<file path="config.mk">
export PLATFORM = ihp-sg13g2
export DESIGN_NAME = ctrl_mc_fsm
export DESIGN_NICKNAME = d
export VERILOG_FILES = /design/src/rtl/ctrl_mc_fsm.sv
export SDC_FILE = /design/constraint.sdc
export NUM_CORES = 1
export LEC_CHECK = 0
export BUFFER_PORTS_ARGS = -buffer_cell sg13g2_buf_2
export CAP_MARGIN = 20
export CORE_MARGIN = 20
export CORE_UTILIZATION = 25
export CTS_BUF_LIST = sg13g2_buf_8
export CTS_CLUSTER_SIZE = 5
export DETAILED_ROUTE_END_ITERATION = 8
export PLACE_DENSITY = 0.46
export SYNTH_ARGS = -nofsm -noshare
export SYNTH_HDL_FRONTEND = slang
export SYNTH_SLANG_ARGS = --single-unit
</file>
<file path="constraint.sdc">
create_clock -name clk -period 1.3 [get_ports clk]
set_clock_uncertainty 0.1 [all_clocks]
set_input_delay 0.065 -clock clk [delete_from_list [all_inputs] [get_ports clk]]
set_output_delay 0.065 -clock clk [all_outputs]
set_load 0.005 [all_outputs]
</file>
<file path="src/rtl/ctrl_mc_fsm.sv">
// Multi-cycle control unit: accepts one instruction via valid/ready and walks it
// through DECODE, EXEC, MEM and WB, driving datapath controls one state at a time.
module ctrl_mc_fsm #(
  parameter int OPW         = 5,
  parameter int AOPW        = 5,
  parameter int MEM_TIMEOUT = 15
) (
  input  logic            clk,
  input  logic            rst_n,
  // instr_valid/instr_ready: an instruction is taken on a rising edge where both
  // are high; instr_ready is high only in IDLE, so acceptance is never back-to-back.
  input  logic            instr_valid,
  output logic            instr_ready,
  input  logic [1:0]      bc,
  input  logic            ct,
  input  logic [OPW-1:0]  opcode,
  input  logic            zero,
  input  logic            mem_ready,
  input  logic            clear_err,
  output logic            reg_write,
  output logic            mem_read,
  output logic            mem_write,
  output logic            mem_reg,
  output logic            alu_src,
  output logic            sel_ex,
  output logic            branch,
  output logic            jump,
  output logic [1:0]      pc_nxt,
  output logic            pc_write,
  output logic [AOPW-1:0] alu_op,
  output logic            busy,
  output logic            illegal,
  output logic            timeout,
  output logic [2:0]      dbg_state
);

  typedef enum logic [2:0] {
    S_IDLE   = 3'd0,
    S_DECODE = 3'd1,
    S_EXEC   = 3'd2,
    S_MEM    = 3'd3,
    S_WB     = 3'd4,
    S_TRAP   = 3'd5
  } state_t;

  localparam int CW = $clog2(MEM_TIMEOUT + 1);

  state_t         state_q, state_d;
  logic [1:0]     bc_q, bc_d;
  logic           ct_q, ct_d;
  logic [OPW-1:0] op_q, op_d;
  logic [CW-1:0]  cnt_q, cnt_d;
  logic           illegal_q, illegal_d;
  logic           timeout_q, timeout_d;
  logic           trap_first_q, trap_first_d;

  logic           op_legal;
  logic           is_load;
  logic [4:0]     alu_tbl;
  logic [4:0]     alu_sel;

  always_ff @(posedge clk or negedge rst_n) begin
    if (!rst_n) begin
      state_q      <= S_IDLE;
      bc_q         <= '0;
      ct_q         <= 1'b0;
      op_q         <= '0;
      cnt_q        <= '0;
      illegal_q    <= 1'b0;
      timeout_q    <= 1'b0;
      trap_first_q <= 1'b0;
    end else begin
      state_q      <= state_d;
      bc_q         <= bc_d;
      ct_q         <= ct_d;
      op_q         <= op_d;
      cnt_q        <= cnt_d;
      illegal_q    <= illegal_d;
      timeout_q    <= timeout_d;
      trap_first_q <= trap_first_d;
    end
  end

  // ALU-class opcode to alu_op map; only meaningful for legal ALU opcodes.
  always_comb begin
    alu_tbl = 5'd0;
    if      (op_q <= OPW'(1))  alu_tbl = 5'd1;
    else if (op_q == OPW'(2))  alu_tbl = 5'd2;
    else if (op_q <= OPW'(4))  alu_tbl = 5'd3;
    else if (op_q <= OPW'(6))  alu_tbl = 5'd4;
    else if (op_q == OPW'(7))  alu_tbl = 5'd5;
    else if (op_q == OPW'(8))  alu_tbl = 5'd6;
    else if (op_q <= OPW'(12)) alu_tbl = op_q[4:0] - 5'd1;
    else                       alu_tbl = op_q[4:0] - 5'd2;
  end

  always_comb begin
    op_legal = 1'b0;
    case (bc_q)
      2'b00:   op_legal = (op_q != OPW'(13)) && (op_q <= OPW'(18));
      2'b01:   op_legal = (op_q <= OPW'(1));
      default: op_legal = (op_q == '0);
    endcase
  end

  assign is_load = (bc_q == 2'b01) && !op_q[0];

  always_comb begin
    state_d      = state_q;
    bc_d         = bc_q;
    ct_d         = ct_q;
    op_d         = op_q;
    cnt_d        = cnt_q;
    illegal_d    = illegal_q;
    timeout_d    = timeout_q;
    trap_first_d = 1'b0;
    instr_ready  = 1'b0;
    reg_write    = 1'b0;
    mem_read     = 1'b0;
    mem_write    = 1'b0;
    mem_reg      = 1'b0;
    alu_src      = 1'b0;
    sel_ex       = 1'b0;
    branch       = 1'b0;
    jump         = 1'b0;
    pc_nxt       = 2'b00;
    pc_write     = 1'b0;
    alu_sel      = 5'd0;

    case (state_q)
      S_IDLE: begin
        instr_ready = 1'b1;
        if (instr_valid) begin
          bc_d    = bc;
          ct_d    = ct;
          op_d    = opcode;
          state_d = S_DECODE;
        end
      end
      S_DECODE: begin
        if (op_legal) begin
          state_d = S_EXEC;
        end else begin
          illegal_d    = 1'b1;
          trap_first_d = 1'b1;
          state_d      = S_TRAP;
        end
      end
      S_EXEC: begin
        case (bc_q)
          2'b00: begin
            alu_sel = alu_tbl;
            alu_src = ct_q;
            sel_ex  = ct_q;
            state_d = S_WB;
          end
          2'b01: begin
            alu_sel = 5'd1;
            alu_src = 1'b1;
            sel_ex  = 1'b1;
            cnt_d   = '0;
            state_d = S_MEM;
          end
          2'b10: begin
            alu_sel  = 5'd2;
            branch   = 1'b1;
            pc_write = 1'b1;
            pc_nxt   = zero ? 2'b01 : 2'b00;
            state_d  = S_IDLE;
          end
          default: begin
            jump     = 1'b1;
            pc_write = 1'b1;
            pc_nxt   = 2'b10;
            state_d  = S_IDLE;
          end
        endcase
      end
      S_MEM: begin
        // mem_ready wins over an expiring counter in the same cycle.
        if (mem_ready) begin
          mem_read  = is_load;
          mem_write = !is_load;
          if (is_load) begin
            state_d = S_WB;
          end else begin
            pc_write = 1'b1;
            state_d  = S_IDLE;
          end
        end else if (cnt_q == CW'(MEM_TIMEOUT)) begin
          timeout_d    = 1'b1;
          trap_first_d = 1'b1;
          state_d      = S_TRAP;
        end else begin
          mem_read  = is_load;
          mem_write = !is_load;
          cnt_d     = cnt_q + 1'b1;
        end
      end
      S_WB: begin
        reg_write = 1'b1;
        mem_reg   = is_load;
        pc_write  = 1'b1;
        state_d   = S_IDLE;
      end
      S_TRAP: begin
        if (trap_first_q) begin
          pc_write = 1'b1;
          pc_nxt   = 2'b11;
        end
        if (clear_err) begin
          illegal_d = 1'b0;
          timeout_d = 1'b0;
          state_d   = S_IDLE;
        end
      end
      default: state_d = S_IDLE;
    endcase
  end

  assign alu_op    = AOPW'(alu_sel);
  assign busy      = (state_q != S_IDLE);
  assign illegal   = illegal_q;
  assign timeout   = timeout_q;
  assign dbg_state = state_q;

endmodule
</file>
==> run metrics <==
setup repair after global routing missed its margin no; Syn Std Cell Area 2221 um2; Post-Synthesis Net Count 170; initial core utilization 0.2602; die outline height ~130 um; proportion of power drawn by the clock network 0.157; Worst Max-Slew Pin Slew between 0.2 and 0.25 ns; critical path data arrival time about 1.1 ns; Pleak 370.3 nW; most instantiated flip-flop cell in the synthesis netlist sg13g2_dfrbpq_1; status complete, no violations; critical path's slowest cell sg13g2_dfrbpq_1; FF-to-FF End cnt_q[1]$_DFFE_PN0P_; cells after synthesis 156; series of cell instances along the critical path nand3b_1, or3_1, a22oi_1, buf_1, a21o_1; Setup-failing EPs final 0; Setup Crit Path Kind register to register; clock-pin slew reported for the worst setup and hold paths after clock tree synthesis 0.03 ns; part of the Yosys area used for sequential elements 0.3971; mean instance size in the synthesized netlist 14.24 um2; number of synthesis warnings 1; max_slew headroom 0.9077; TritonCTS buffer count 5; kind of cell adding the most delay to the critical path simple AND/OR/NAND/NOR gates; total number of vias 1,213; Pwr Total 0.002869 W; DRC violation count after routing 0; number of register bits inferred by synthesis 18; clock latency reported for the late side of the worst-skew pair ~0.14 ns; level count of the clock H-tree 2; Area growth, synth to finish 22.96%; sort of element at the start of the critical path register; number of max-capacitance violations reported 0; internal power 0.001939 W; Longest Clk Path Bufs 2; filler instances ~610; Metal4 global-route usage 0; Switching Fraction 0.3241; Bufs and invs on worst path 1; Peak supply drop about 5800 uV; vias in the first global route 1,300; Die W 134.3 um; final global-route overflow total 0; Metal3 GRT Util 0.07106; depth of the most critical reg-to-reg path 5; Layout Nets roughly 220; final routed wire length divided by cell count about 26 um; routed wire length approximately 5400 um; post-DR vias/cell 5.804; max-slew violation count 0; source of the worst hold timing path opcode[2]; pwr dens between 1000 and 1500 nW/um2; number of standard-cell rows in the floorplan 24; library cells used by synthesis 29; fmax 836.9 MHz; ant diodes 0; Fin Setup TNS 0 ns; Endpoint, Worst Hold op_q[2]$_DFFE_PN0P_; number of violations reported at the end of detailed-routing iteration 0 54; CTS tree built; io pins 37; routability-driven placement congestion ratio 0.4810; start of the worst register-to-register path dbg_state[0]$_DFFE_PN0P_; root buffer cell sg13g2_buf_8; minimum setup slack among reg-to-reg paths 0.11 ns; share of power burned in registers 0.449; drt first pass iters 4; crit end category register; die area roughly 18,000 um2; peak per-stage delay on the critical path 0.23 ns; total global routing track utilization 0.04211; # clock sinks 18; number of nets still failing antenna checks after routing 0; global-route Metal2 utilization 0.1009; post-DP HPWL around 4400 um; share of the clock period used by the worst path 0.9192; required time at the worst-slack endpoint 1.22 ns; minimum clock period 1.195 ns; switching power 0.0009299 W; pin count of the biggest net entering global routing 9; Floorplan Core Area between 8000 and 9000 um2; Min-Delay Path Class input port to register; part of the power in combinational logic 0.394; wire length of the first global-routing pass roughly 8300 um; WHS Path Cells 2; number of hold violations in the final report 0; number of max-fanout violations in the final report 0; antenna violations before repair 0; fraction of layout instances using a drive strength above 1 0.2488; Max FO, Critical Path 8; number of hold buffers added after cts 0; Tapcell Cnt 0; layer carrying the most global-route usage Metal2; PortBufs 36
[flip-flops by register name, summed over array words and instances, names as in the netlist]
register / count
timeout: 1
illegal: 1
cnt_q: 4
dbg_state: 3
bc_q: 2
trap_first_q: 1
ct_q: 1
op_q: 5
[placed cells by master (no fill, tap or decap), types with 2 or more instances in the layout]
cell             instances
sg13g2_or3_1             3
sg13g2_buf_1            18
sg13g2_dfrbpq_2          2
sg13g2_nor2b_1           6
sg13g2_mux2_2            2
sg13g2_nand2_1          11
sg13g2_nand3_1           2
sg13g2_inv_1            16
sg13g2_nor3_1           10
sg13g2_a21o_1            5
sg13g2_buf_8             5
sg13g2_buf_2            38
sg13g2_or2_1             2
sg13g2_nand2b_1          5
sg13g2_mux2_1            7
sg13g2_nor2_1           13
sg13g2_o21ai_1           7
sg13g2_and2_1            8
sg13g2_nand3b_1          2
sg13g2_nor4_1            3
sg13g2_dfrbpq_1         16
sg13g2_a22oi_1           5
sg13g2_nor3_2            2
sg13g2_a21oi_1          14
[synth_stat cells, drive strengths merged (2+ instances only)]
| library cell | number | share of area |
|---|---|---|
| a21o | 5 | 0.029 |
| a21oi | 14 | 0.057 |
| a22oi | 5 | 0.024 |
| and2 | 8 | 0.033 |
| buf | 10 | 0.051 |
| dfrbpq | 18 | 0.40 |
| inv | 14 | 0.034 |
| mux2 | 9 | 0.075 |
| nand2 | 12 | 0.041 |
| nand2b | 5 | 0.020 |
| nand3 | 2 | 0.0082 |
| nand3b | 2 | 0.011 |
| nor2 | 14 | 0.046 |
| nor2b | 7 | 0.029 |
| nor3 | 12 | 0.052 |
| nor4 | 3 | 0.015 |
| o21ai | 7 | 0.029 |
| or2 | 2 | 0.0082 |
| or3 | 3 | 0.017 |
[timing repair]
item / in CTS / in global routing
resized for setup: 1 / 5
setup endpoints to repair: 4 / 8
setup buffers: 0 / 1
gates cloned: 0 / 0
pin swaps: 0 / 2
endpoints found under the hold margin: 0 / 0
[metal layers]
layer / vias to the layer above / wire length, um
Metal5: - / 0
Metal3: 7 / 2577
Metal4: 0 / 15
Metal2: 556 / 2792
Metal1: 650 / -
[cell type report]
class | count | area [um2] | share of cell area
Sequential cell | 18 | 885.4 | 0.3243
Clock buffer | 5 | 117.9 | 0.04319
Inverter | 14 | 76.20 | 0.02791
Timing Repair Buffer | 56 | 475.4 | 0.1741
Clock inverter | 2 | 10.89 | 0.003987
Multi-Input combinational cell | 114 | 1165 | 0.4266
[logic make-up after synthesis]
kind of cell | Yosys count | synth area share
xor+xnor | 1 | 0.006537
mux | 9 | 0.07517
flops | 18 | 0.3971
compound gates | 32 | 0.1454
simple gates | 72 | 0.2909
buf+inv | 24 | 0.08497
[metrics by stage]
step	instances	setup slack (ns)	util	hold WS, ns	instance area [um2]
2_1_floorplan	156	0.1790	-	0.06201	2221
3_3_place_gp	201	0.09659	0.3017	0.1573	2575
3_5_place_dp	201	0.09367	0.3017	0.1601	2575
4_1_cts	208	0.03240	0.3176	0.01166	2711
5_1_grt	209	0.02523	0.3199	0.01051	2731
6_report	209	0.1051	0.3199	0.01565	2731
[worst max-delay path by stage]
stage / startpoint / to / cells after the start
3_3_place_gp: dbg_state[1]$_DFFE_PN0P_ / sel_ex / 6
2_1_floorplan: dbg_state[1]$_DFFE_PN0P_ / cnt_q[1]$_DFFE_PN0P_ / 6
6_report: dbg_state[0]$_DFFE_PN0P_ / cnt_q[1]$_DFFE_PN0P_ / 5
3_5_place_dp: bc_q[0]$_DFFE_PN0P_ / cnt_q[3]$_DFFE_PN0P_ / 5
5_1_grt: dbg_state[0]$_DFFE_PN0P_ / cnt_q[1]$_DFFE_PN0P_ / 5
4_1_cts: dbg_state[1]$_DFFE_PN0P_ / alu_op[0] / 7
[power groups by stage]
stage	Sequential [W]	Clock, W	Combinational [W]
2_1_floorplan	0.00119	0	0.000874
3_3_place_gp	0.00129	0	0.00113
3_5_place_dp	0.00128	0	0.00113
4_1_cts	0.00128	0.000461	0.00113
5_1_grt	0.00132	0.000484	0.00127
6_report	0.00129	0.000449	0.00113
Note: power is estimated with default switching activity, not from simulation.
